===== src/rtl/instr_sequencer.sv =====
// Program sequencer for the 9-bit processor: fetches ROM words, handles two-word mvi,
// drives Din/run until Done, with halt/step/breakpoint control, watchdog and opcode checks.
module instr_sequencer #(
  parameter int unsigned AW        = 8,
  parameter int unsigned ISSUE_CYC = 2,
  parameter int unsigned WDOG      = 15,
  parameter int unsigned CNT_W     = 16
) (
  input  logic             clk,
  input  logic             resetn,
  input  logic             start,
  input  logic             halt_req,
  input  logic             step_mode,
  input  logic             err_clr,
  input  logic             bp_en,
  input  logic [AW-1:0]    bp_addr,
  output logic             rom_en,
  output logic [AW-1:0]    rom_addr,
  input  logic [8:0]       rom_data,
  output logic [8:0]       proc_din,
  output logic             proc_run,
  input  logic             proc_done,
  output logic [AW-1:0]    pc,
  output logic             busy,
  output logic             halted,
  output logic             err,
  output logic [1:0]       err_code,
  output logic [CNT_W-1:0] instr_count,
  output logic [2:0]       state
);

  localparam int unsigned IW = (ISSUE_CYC > 1) ? $clog2(ISSUE_CYC) : 1;
  localparam int unsigned WW = (WDOG > 1) ? $clog2(WDOG) : 1;
  localparam logic [2:0] OpMvi = 3'b001;

  typedef enum logic [2:0] {
    StIdle   = 3'd0,
    StFetch  = 3'd1,
    StDecode = 3'd2,
    StIssue  = 3'd3,
    StExec   = 3'd4,
    StHalted = 3'd5,
    StError  = 3'd6
  } state_e;

  state_e        st;
  logic [8:0]    ir;
  logic [8:0]    imm;
  logic          halt_pend;
  logic          bp_skip;
  logic [IW-1:0] issue_cnt;
  logic [WW-1:0] wd_cnt;

  logic ir_mvi, dec_mvi, dec_illegal, bp_hit, issue_last, wd_expired, retire;

  assign ir_mvi      = (ir[8:6] == OpMvi);
  assign dec_mvi     = (rom_data[8:6] == OpMvi);
  assign dec_illegal = rom_data[8];
  assign bp_hit      = bp_en && (pc == bp_addr) && !bp_skip;
  assign issue_last  = (issue_cnt == IW'(ISSUE_CYC - 1));
  assign wd_expired  = (wd_cnt == WW'(WDOG - 1));
  // Done in ISSUE retires single-word ops only; for mvi it is a protocol error.
  assign retire      = proc_done && ((st == StExec) || ((st == StIssue) && !ir_mvi));

  assign proc_run = (st == StIssue) || (st == StExec);
  assign busy     = (st == StFetch) || (st == StDecode) || (st == StIssue) || (st == StExec);
  assign halted   = (st == StHalted);
  assign err      = (st == StError);
  assign state    = st;

  always_comb begin
    rom_en   = 1'b0;
    rom_addr = pc;
    if (st == StFetch) begin
      rom_en = !bp_hit;
    end else if ((st == StDecode) && dec_mvi) begin
      rom_en   = 1'b1;
      rom_addr = pc + AW'(1);
    end
  end

  always_ff @(posedge clk or negedge resetn) begin
    if (!resetn) begin
      st          <= StIdle;
      pc          <= '0;
      instr_count <= '0;
      err_code    <= 2'd0;
      proc_din    <= 9'd0;
      ir          <= 9'd0;
      imm         <= 9'd0;
      halt_pend   <= 1'b0;
      bp_skip     <= 1'b0;
      issue_cnt   <= '0;
      wd_cnt      <= '0;
    end else begin
      if (halt_req && busy) halt_pend <= 1'b1;

      unique case (st)
        StIdle: begin
          if (start) st <= StFetch;
        end
        StFetch: begin
          if (bp_hit) begin
            st        <= StHalted;
            bp_skip   <= 1'b1;
            halt_pend <= 1'b0;
          end else begin
            bp_skip <= 1'b0;
            st      <= StDecode;
          end
        end
        StDecode: begin
          ir <= rom_data;
          if (dec_illegal) begin
            st        <= StError;
            err_code  <= 2'd1;
            halt_pend <= 1'b0;
          end else begin
            st        <= StIssue;
            issue_cnt <= '0;
            proc_din  <= rom_data;
          end
        end
        StIssue: begin
          if (ir_mvi && (issue_cnt == '0)) imm <= rom_data;
          if (proc_done && ir_mvi) begin
            st        <= StError;
            err_code  <= 2'd3;
            halt_pend <= 1'b0;
          end else if (!proc_done) begin
            if (issue_last) begin
              st     <= StExec;
              wd_cnt <= '0;
              // With a single issue cycle the immediate is still on rom_data.
              if (ir_mvi) proc_din <= (issue_cnt == '0) ? rom_data : imm;
            end else begin
              issue_cnt <= issue_cnt + IW'(1);
            end
          end
        end
        StExec: begin
          if (!proc_done) begin
            if (wd_expired) begin
              st        <= StError;
              err_code  <= 2'd2;
              halt_pend <= 1'b0;
            end else begin
              wd_cnt <= wd_cnt + WW'(1);
            end
          end
        end
        StHalted: begin
          if (start) st <= StFetch;
        end
        StError: begin
          if (err_clr) begin
            st       <= StIdle;
            err_code <= 2'd0;
          end
        end
        default: st <= StIdle;
      endcase

      if (retire) begin
        pc          <= pc + (ir_mvi ? AW'(2) : AW'(1));
        instr_count <= instr_count + CNT_W'(1);
        if (halt_pend || halt_req || step_mode) begin
          st        <= StHalted;
          halt_pend <= 1'b0;
        end else begin
          st <= StFetch;
        end
      end
    end
  end

endmodule


===== config.mk =====
export PLATFORM = asap7
export DESIGN_NAME = instr_sequencer
export DESIGN_NICKNAME = d
export VERILOG_FILES = /design/src/rtl/instr_sequencer.sv
export SDC_FILE = /design/constraint.sdc
export NUM_CORES = 1
export LEC_CHECK = 0
export ABC_AREA = 1
export CAP_MARGIN = 20
export CORE_UTILIZATION = 60
export CORNER = BC
export CTS_BUF_LIST = BUFx8_ASAP7_75t_R
export CTS_CLUSTER_SIZE = 40
export DETAILED_ROUTE_END_ITERATION = 7
export DONT_BUFFER_PORTS = 1
export PLACE_DENSITY_LB_ADDON = 0.25
export SLEW_MARGIN = 40
export SYNTH_ARGS = -nofsm -noshare
export SYNTH_HDL_FRONTEND = slang
export SYNTH_SLANG_ARGS = --single-unit

===== constraint.sdc =====
# times in ps, capacitances in fF
create_clock -name clk -period 315 [get_ports clk]
set_input_delay 63 -clock clk [delete_from_list [all_inputs] [get_ports clk]]
set_output_delay 63 -clock clk [all_outputs]
set_load 1 [all_outputs]

==> flow_summary_export.csv, run 1 <==
group,metric,value,unit
run_status,status,"finished clean",
setup_path,cp_cell_sequence,"NOR2x1 -> AND3x1 -> AND3x1 -> NAND2x1 -> XOR2x2",
finish,antenna_cells,0,
floorplan,initial_core_util,61.52,%
clock_tree,holdBufCountCts,0,
grt,grt_use_total,9.199,%
clock_tree,cts_resized,0,
setup_path,crit_path_end_kind,"output pin",
floorplan,die_w,11.65,um
clock_tree,clk-insertion-delay-late,40,ps
flow_run,cap_violations,0,
logic_synthesis,synth_seq_cells,57,
routing,routedLengthm2,353,um
pwr,power.density,24630,nW/um^2
clock_tree,cts.sinks,57,
sta,fin_crit_sh,92.63,%
sta,relSlewSlack,63.10,%
sta,fin_setup_tns,0,ps
routing,routed_wl,968,um
placed_design,portBuffers,0,
clock_tree,cts-root-buf,"BUFx8",
floorplan,die_h,11.65,um
routing,wl_m4,127,um
setup_path,timing.critical_path.mode_cell,"AND3x1",
setup_path,worst_ep_arrival_time,229,ps
logic_synthesis,syn_area,55.89,um^2
grt,grt_pass1_vias,3350,
grt,grt_max_degree,58,
min_path,min_path_type,"in2async",
clock_tree,clock_path_buffers,2,
setup_path,cp_max_fo,5,
finish,finalNonFillerCells,539,
setup_path,critPathTopFamily,"simple AND/OR/NAND/NOR gates",
floorplan,die_area,135.7,um^2
routing,vias,3530,
setup_path,worstPathRequired,252,ps
clock_tree,cts_htree_levels,3,
grt,grt_util_m4,4.050,%
placed_design,gp_congestion,0.5536,
finish,drive_above_1_share,18.34,%
finish,final_common_cell,"NOR2x1",
sta,slew_viol_final,0,
logic_synthesis,syn_inst,408,
routing,viasPerCell,6.549,
pwr,peakVddDrop,0.007012,V
sta,max_freq,3427,MHz
logic_synthesis,ys_seq_area_share,38.66,%
finish,final_util,67.51,%
sta,layout_min_cycle_time,291.8,ps
placed_design,place_hpwl,751.3,um
setup_path,crit_type,"reg2out",
clock_tree,cts_tree,"done",
grt,grtUsagem3,16.67,%
grt,grt.m2_usage,21.55,%
sta,fin_skew,2.310,ps
sta,rsz0062_at_grt,"no",
setup_path,critPathMaxStageDelay,65,ps
clock_tree,numCtsBuffers,9,
finish,num-fill-cells,487,
floorplan,design.core.area,90.83,um^2
sta,finalHoldViolations,0,
logic_synthesis,synth_warnings,1,
logic_synthesis,ys_types,33,
grt,overflow,0,
routing,drt_iter0_drc,61,
clock_tree,cts_setup_buffers,0,
finish,finalNetCount,489,
sta,finalSetupViolCount,0,
routing,drc,0,
routing,wl_per_cell,1.796,um
finish,register_area,21.61,um^2
sta,worst_slew_pin_slew,118.1,ps
pwr,p_leak,30.73,nW
routing,firstDrtPassIters,3,
finish,fin_area,61.32,um^2
clock_tree,clkTransAtPathRegs,11,ps
finish,most-common-layout-cells,"NOR2x1 (60), DFFASRHQNx1 (57), TIEHIx1 (57), INVx1 (53), AO21x1 (46)",
grt,grt_pass1_wl,1.611,mm
pwr,power.total,1.510,mW
grt,busiest_layer,"M2",
placed_design,place_area,59.05,um^2
setup_path,start_kind,"register",
floorplan,num_rows,35,
placed_design,dp.cells,523,
floorplan,io-pin-count,76,
finish,syn_to_final_growth,9.732,%
finish,multiInputGateArea,29.79,um^2
setup_path,cpMaxStageDelayCell,"DFFASRHQNx1",
routing,m3_length,442,um
logic_synthesis,syn_area_per_cell,0.1370,um^2
routing,postRouteAntennaNets,0,
setup_path,critPathBufInv,0,
[final cells by class]
type	instances	share of cell area, %
Multi-Input combinational cell	278	48.57
Sequential cell	57	35.24
Inverter	56	4.375
Clock inverter	5	0.5706
Tap cell	70	3.329
Timing Repair Buffer	5	0.7133
Clock buffer	11	3.138
Tie cell	57	4.066
[Yosys cell counts]
| master | number | area (um^2) |
|---|---|---|
| AND2x2 | 9 | 0.7873 |
| AND3x1 | 15 | 1.312 |
| AND3x2 | 1 | 0.1021 |
| AND4x1 | 3 | 0.3062 |
| AO21x1 | 46 | 4.024 |
| AOI211x1 | 1 | 0.1750 |
| AOI21x1 | 9 | 1.050 |
| BUFx12f | 1 | 0.2624 |
| BUFx2 | 7 | 0.5103 |
| BUFx3 | 3 | 0.2624 |
| BUFx6f | 5 | 0.7290 |
| DFFASRHQNx1 | 57 | 21.61 |
| INVx1 | 53 | 2.318 |
| INVx5 | 1 | 0.1021 |
| INVx6 | 1 | 0.1166 |
| INVx8 | 1 | 0.1458 |
| NAND2x1 | 40 | 3.499 |
| NAND2x2 | 5 | 0.7290 |
| NAND3x1 | 11 | 1.764 |
| NAND3x2 | 1 | 0.2916 |
| NOR2x1 | 60 | 5.249 |
| NOR2x2 | 5 | 0.7290 |
| NOR3x1 | 6 | 0.9623 |
| NOR3x2 | 1 | 0.2916 |
| OA21x2 | 10 | 1.021 |
| OAI21x1 | 18 | 2.100 |
| OR2x2 | 2 | 0.1750 |
| OR3x1 | 4 | 0.3499 |
| OR4x1 | 2 | 0.2041 |
| TIEHIx1 | 1 | 0.04374 |
| XNOR2x2 | 7 | 1.123 |
| XOR2x1 | 1 | 0.1750 |
| XOR2x2 | 21 | 3.368 |
[sequential cells by signal (all words and copies together), names as in the netlist]
| register | flops |
|---|---|
| bp_skip | 1 |
| issue_cnt | 1 |
| proc_din | 9 |
| imm | 9 |
| wd_cnt | 4 |
| instr_count | 16 |
| state | 3 |
| ir | 3 |
| pc | 8 |
| halt_pend | 1 |
| err_code | 2 |
[cell families (layout without fill, tap and decap cells)]
logic type                Yosys count  after routing  synth area share, %
other                               1             57              0.07827
and+or+nand+nor                   165            165                29.98
buffers and inverters              72             77                7.957
DFF                                57             57                38.66
AOI/OAI and AO/OA                  84             84                14.98
xor gates and xnor gates           29             29                8.349
[where the power goes]
group	switching [mW]	total (mW)	internal [mW]	leakage, nW
Clock	0.111	0.275	0.164	1.90
Combinational	0.412	0.736	0.324	22.5
Sequential	0.125	0.500	0.376	6.34
[worst reg2reg max path: cells and delay by family, from the launching register on]
family          cells  stage delay [ps]
flops               1               78
simple gates        4               81
xor+xnor            1               27
buf+inv             1               21
compound gates      1               39
[metrics by stage]
stage          hold WS [ps]  worst slack (ps)
2_1_floorplan         38.13             81.92
3_3_place_gp          39.29             64.58
3_5_place_dp          39.93             57.55
4_1_cts               4.317             22.60
5_1_grt               2.662             15.04
6_report              4.509             23.20
[final timing paths]
check | startpoint | endpoint | slack [ps] | cells past startpoint
worst max register to register | state[0]$_DFFE_PN0P_ | instr_count[11]$_DFFE_PN0P_ | 57 | 7
worst min-delay path | resetn | instr_count[8]$_DFFE_PN0P_ | 5 | 0
worst min register to register | instr_count[14]$_DFFE_PN0P_ | instr_count[14]$_DFFE_PN0P_ | 40 | 1
min in group clk | rom_data[7] | ir[7]$_DFFE_PN0P_ | 25 | 1
max in group asynchronous | resetn | proc_din[6]$_DFFE_PN0P_ | 286 | 0
worst max-delay path | state[1]$_DFFE_PN0P_ | rom_addr[7] | 23 | 5
[metal layers]
metal / vias to the layer above / share of wire (%)
M7: - / 0
M6: 0 / 0
M2: 1908 / 36
M1: 1339 / -
M4: 50 / 13
M5: 0 / 4.6
M3: 233 / 46
Note: power is estimated with default switching activity, not from simulation.
==> run 2, diff against run 1 <==
CTS_BUF_LIST = unset   (was BUFx8_ASAP7_75t_R)
TNS_END_PERCENT = 1   (was unset)
==> run 2 against run 1 <==
Against the previous run:
- design area rose by 0.14%
- worst setup slack got worse by 9.1 ps
- sequential power is essentially flat
- via count fell by 0.20%
- critical path depth unchanged
- flip-flop and latch count stayed put
- utilization rose by 0.096 points
- sequential share of layout area is 0.050 points lower
- clock skew rose by 1.6 ps
- combinational power up 1%
- global-route usage about the same
- total power is 3.3% lower
==> flow_summary_export.csv, run 2 (same netlist as run 1, synthesis figures left out) <==
group,metric,value,unit
clock_tree,clk-insertion-delay-late,45,ps
finish,multiInputGateArea,29.79,um^2
pwr,p_leak,30.78,nW
setup_path,critPathTopFamily,"simple AND/OR/NAND/NOR gates",
sta,max_freq,3323,MHz
sta,finalHoldViolations,0,
pwr,power.density,23790,nW/um^2
grt,grt_max_degree,58,
sta,rsz0062_at_grt,"no",
grt,overflow,0,
clock_tree,clock_path_buffers,2,
grt,grt_use_total,9.204,%
setup_path,crit_start,"state[1]$_DFFE_PN0P_",
finish,final_util,67.61,%
sta,slew_viol_final,0,
placed_design,place_hpwl,751.3,um
pwr,peakVddDrop,0.006377,V
routing,postRouteAntennaNets,0,
pwr,pwr-share-clk,15.0,%
finish,drive_above_1_share,18.86,%
setup_path,crit_type,"reg2out",
finish,largest_reg_flops,16,
setup_path,cp_cell_sequence,"NOR2x1 -> AND3x1 -> AND3x1 -> NAND2x1 -> XOR2x2",
finish,register_area,21.61,um^2
flow_run,cap_violations,0,
finish,largestRegisters,"instr_count (16), imm (9), proc_din (9)",
setup_path,r2r_start,"state[0]$_DFFE_PN0P_",
setup_path,critPathBufInv,0,
sta,fin_crit_sh,95.52,%
finish,num-fill-cells,481,
placed_design,portBuffers,0,
clock_tree,cts.sinks,57,
routing,viasPerCell,6.500,
clock_tree,cts-root-buf,"BUFx2",
pwr,p_sw,0.6478,mW
finish,most-common-layout-cells,"NOR2x1 (60), DFFASRHQNx1 (57), TIEHIx1 (57), INVx1 (53), AO21x1 (46)",
routing,firstDrtPassIters,3,
finish,final_common_cell,"NOR2x1",
setup_path,worst_ep_arrival_time,238,ps
floorplan,initial_core_util,61.52,%
sta,worst_slew_pin_slew,117.4,ps
pwr,power.internal,0.8131,mW
min_path,hp-start,"rom_data[0]",
finish,antenna_cells,0,
setup_path,timing.critical_path.mode_cell,"AND3x1",
sta,fin_skew,3.915,ps
routing,routed_wl,977,um
pwr,seq_power_share,34.0,%
floorplan,die_w,11.65,um
clock_tree,cts_setup_buffers,0,
sta,relSlewSlack,63.30,%
setup_path,cp_max_fo,5,
grt,grt_pass1_wl,1.622,mm
pwr,pwr-share-comb,50.9,%
min_path,min_path_type,"in2reg",
run_status,status,"finished clean",
floorplan,die_h,11.65,um
setup_path,worstPathRequired,252,ps
clock_tree,clkTransAtPathRegs,23,ps
routing,wl_per_cell,1.803,um
sta,finalSetupViolCount,0,
sta,layout_min_cycle_time,300.9,ps
pwr,swShare,44.34,%
clock_tree,cts_tree,"done",
routing,vias,3523,
setup_path,start_kind,"register",
setup_path,crit_path_end_kind,"output pin",
floorplan,io-pin-count,76,
floorplan,die_area,135.7,um^2
setup_path,cpMaxStageDelayCell,"DFFASRHQNx1",
sta,fin_setup_tns,0,ps
floorplan,num_rows,35,
clock_tree,cts_htree_levels,3,
setup_path,critPathMaxStageDelay,68,ps
clock_tree,numCtsBuffers,9,
finish,regMostFlops,"instr_count",
placed_design,post-place-ws,57.55,ps
routing,drc,0,
floorplan,design.core.area,90.83,um^2
clock_tree,cts_resized,0,
placed_design,gp_congestion,0.5536,
pwr,power.total,1.461,mW
grt,grt_pass1_vias,3364,
routing,drt_iter0_drc,58,
sta,final.setup.worst_slack,14.10,ps
finish,finalNetCount,492,
finish,syn_to_final_growth,9.888,%
[run 2: power groups by stage]
stage               clock network [mW]  registers (mW)  logic (mW)
floorplan                            0           0.458       0.754
finish                           0.219           0.497       0.744
global placement                     0           0.502       0.731
detailed placement                   0           0.505       0.737
CTS                              0.222           0.498       0.746
global route                     0.230           0.504       0.783
[run 2: cell type report]
cell class | instances | area share (%)
inverters | 56 | 4.368
well taps | 70 | 3.324
multi-input cells | 278 | 48.50
flip-flops and latches | 57 | 35.19
repair buffers | 8 | 1.781
tie cells | 57 | 4.060
clock inverters | 3 | 0.3799
clock buffers | 13 | 2.398
[run 2: worst reg2reg max path, delay by kind of cell, from the launching register on]
| kind | cells | stage delay [ps] |
|---|---|---|
| flip-flops | 1 | 81 |
| AO/OA/AOI/OAI | 1 | 39 |
| buffers and inverters | 1 | 21 |
| AND/OR/NAND/NOR | 4 | 81 |
| XOR/XNOR | 1 | 27 |
[run 2: final timing paths]
check                                               to  slack [ps]  cells past startpoint
min                                 imm[0]$_DFFE_PN0P_          17                      1
max in group asynchronous        wd_cnt[3]$_DFFE_PN0P_         221                      3
min reg2reg                instr_count[14]$_DFFE_PN0P_          40                      1
max                                        rom_addr[7]          14                      5
max reg2reg                instr_count[11]$_DFFE_PN0P_          56                      7
min in group asynchronous   instr_count[8]$_DFFE_PN0P_          20                      1
[run 2: per-layer routing]
metal	wire length [um]	GRT usage [%]	part of all wire [%]	up-vias
M1	-	-	-	1345
M2	350	21.52	36	1876
M3	449	16.90	46	251
M4	133	4.138	14	51
M5	43	2.969	4.4	0
M6	0	0	0	0
M7	0	0	0	-
[run 2: stage by stage]
step,hold slack [ps],cells,instance area [um^2]
floorplan,38.13,464,58.33
global placement,39.29,523,59.05
detailed placement,39.93,523,59.05
CTS,15.56,540,60.83
global route,13.71,542,61.41
finish,17.32,542,61.41
[run 2: repair_timing]
item                                   4_1_cts  5_1_grt
endpoints found under the hold margin       57        0
setup endpoints to repair                    0        0
hold buffers                                 1        0
==> run 3, diff against run 2 <==
CAP_MARGIN = 5   (was 20)
RECOVER_POWER = 25   (was unset)
==> run 3 against run 2 <==
Against the previous run:
- clock skew is 0.32 ps higher
- combinational power hardly changed
- count of clock-buffer cells in the layout unchanged
- non-clock buffer count unchanged
- global-route usage unchanged
==> flow_summary_export.csv, run 3 (same netlist as run 1, synthesis figures left out) <==
group,metric,value,unit
run_status,status,"finished clean",
floorplan,die_area,135.7,um^2
floorplan,initial_core_util,61.52,%
finish,multiInputGateArea,29.79,um^2
min_path,min_path_type,"in2reg",
clock_tree,cts_setup_buffers,0,
routing,viasPerCell,6.537,
finish,finalNetCount,492,
clock_tree,cts_tree,"done",
grt,grt_pass1_vias,3364,
placed_design,place_hpwl,751.3,um
sta,fin_skew,4.234,ps
pwr,pwr-share-comb,50.9,%
grt,grt_pass1_wl,1.622,mm
routing,drt_iter0_drc,57,
sta,rsz0062_at_grt,"no",
setup_path,critPathTopFamily,"simple AND/OR/NAND/NOR gates",
pwr,swShare,44.40,%
routing,firstDrtPassIters,3,
grt,grt_max_degree,58,
clock_tree,clkTransAtPathRegs,23,ps
finish,regMostFlops,"instr_count",
floorplan,io-pin-count,76,
routing,drc,0,
finish,most-common-layout-cells,"NOR2x1 (60), DFFASRHQNx1 (57), TIEHIx1 (57), INVx1 (53), AO21x1 (46)",
finish,final_util,67.13,%
setup_path,timing.critical_path.mode_cell,"AND3x1",
floorplan,design.core.area,90.83,um^2
floorplan,die_w,11.65,um
pwr,p_leak,30.28,nW
sta,relSlewSlack,63.10,%
finish,antenna_cells,0,
setup_path,crit_type,"reg2out",
finish,largestRegisters,"instr_count (16), imm (9), proc_din (9)",
floorplan,num_rows,35,
sta,finalSetupViolCount,0,
sta,finalHoldViolations,0,
pwr,power.density,23920,nW/um^2
grt,grt_use_total,9.204,%
setup_path,cp_cell_sequence,"NOR2x1 -> AND3x1 -> AND3x1 -> NAND2x1 -> XOR2x2",
finish,register_area,21.61,um^2
sta,fin_setup_tns,0,ps
pwr,seq_power_share,34.1,%
routing,vias,3543,
pwr,peakVddDrop,0.006386,V
sta,fin_crit_sh,95.61,%
finish,syn_to_final_growth,9.105,%
routing,postRouteAntennaNets,0,
routing,wl_per_cell,1.795,um
pwr,pwr-share-clk,15.0,%
placed_design,gp_congestion,0.5536,
sta,max_freq,3320,MHz
pwr,power.internal,0.8110,mW
setup_path,critPathBufInv,0,
sta,final.setup.worst_slack,13.82,ps
pwr,p_sw,0.6475,mW
sta,worst_slew_pin_slew,118.1,ps
setup_path,crit_path_end_kind,"output pin",
setup_path,critPathMaxStageDelay,68,ps
finish,num-fill-cells,487,
setup_path,worst_ep_arrival_time,238,ps
clock_tree,clock_path_buffers,2,
clock_tree,cts-root-buf,"BUFx2",
clock_tree,cts.sinks,57,
setup_path,start_kind,"register",
clock_tree,clk-insertion-delay-late,45,ps
clock_tree,cts_htree_levels,3,
flow_run,cap_violations,0,
finish,drive_above_1_share,18.86,%
setup_path,cpMaxStageDelayCell,"DFFASRHQNx1",
finish,largest_reg_flops,16,
clock_tree,numCtsBuffers,9,
finish,final_common_cell,"NOR2x1",
sta,layout_min_cycle_time,301.2,ps
floorplan,die_h,11.65,um
sta,slew_viol_final,0,
routing,routed_wl,973,um
grt,overflow,0,
setup_path,cp_max_fo,5,
placed_design,portBuffers,0,
pwr,power.total,1.459,mW
placed_design,post-place-ws,57.55,ps
setup_path,worstPathRequired,252,ps
==> run 3: changes by cell type in the layout (fill, tap and decap cells not counted) <==
cell	before	now
BUFx16f	1	0
BUFx2	10	12
BUFx12f	1	0
==> run 3: routing by layer <==
| layer | vias to the layer above | global-route usage [%] | wire [um] |
|---|---|---|---|
| M4 | 52 | 4.138 | 122 |
| M2 | 1925 | 21.52 | 354 |
| M6 | 0 | 0 | 0 |
| M7 | - | 0 | 0 |
| M5 | 0 | 2.969 | 43 |
| M1 | 1346 | - | - |
| M3 | 220 | 16.90 | 453 |
==> run 3: stage by stage <==
step                instances  cell area (um^2)  hold slack (ps)
CTS                       540             60.83            15.56
finish                    542             60.97            17.37
global placement          523             59.05            39.29
global route              542             60.97            13.71
detailed placement        523             59.05            39.93
floorplan                 464             58.33            38.13
==> run 3: final timing paths <==
kind                       slack (ps)  cells after the start                     endpoint                   startpoint
min reg2reg                        40                      1  instr_count[14]$_DFFE_PN0P_  instr_count[14]$_DFFE_PN0P_
max in group asynchronous         176                      3        wd_cnt[3]$_DFFE_PN0P_                       resetn
max                                14                      5                  rom_addr[7]         state[1]$_DFFE_PN0P_
min                                17                      1           imm[0]$_DFFE_PN0P_                  rom_data[0]
max reg2reg                        55                      7  instr_count[11]$_DFFE_PN0P_         state[0]$_DFFE_PN0P_
min in group asynchronous          20                      1   instr_count[8]$_DFFE_PN0P_                       resetn
==> run 3: power groups by stage <==
stage,sequential [mW],combinational [mW],clock (mW)
detailed placement,0.505,0.737,0
finish,0.498,0.742,0.219
floorplan,0.458,0.754,0
CTS,0.498,0.746,0.222
global route,0.504,0.780,0.230
global placement,0.502,0.731,0
==> run 3: layout make-up <==
type | instances | share of cell area [%]
Multi-Input combinational cell | 278 | 48.85
Sequential cell | 57 | 35.44
Inverter | 56 | 4.400
Tie cell | 57 | 4.089
Tap cell | 70 | 3.348
Clock buffer | 13 | 2.415
Timing Repair Buffer | 8 | 1.076
Clock inverter | 3 | 0.3826
==> run 3: timing repair <==
action,in CTS,in global routing
endpoints found under the setup margin,0,0
hold endpoints to repair,57,0
hold buffers,1,0
resized for setup,0,0
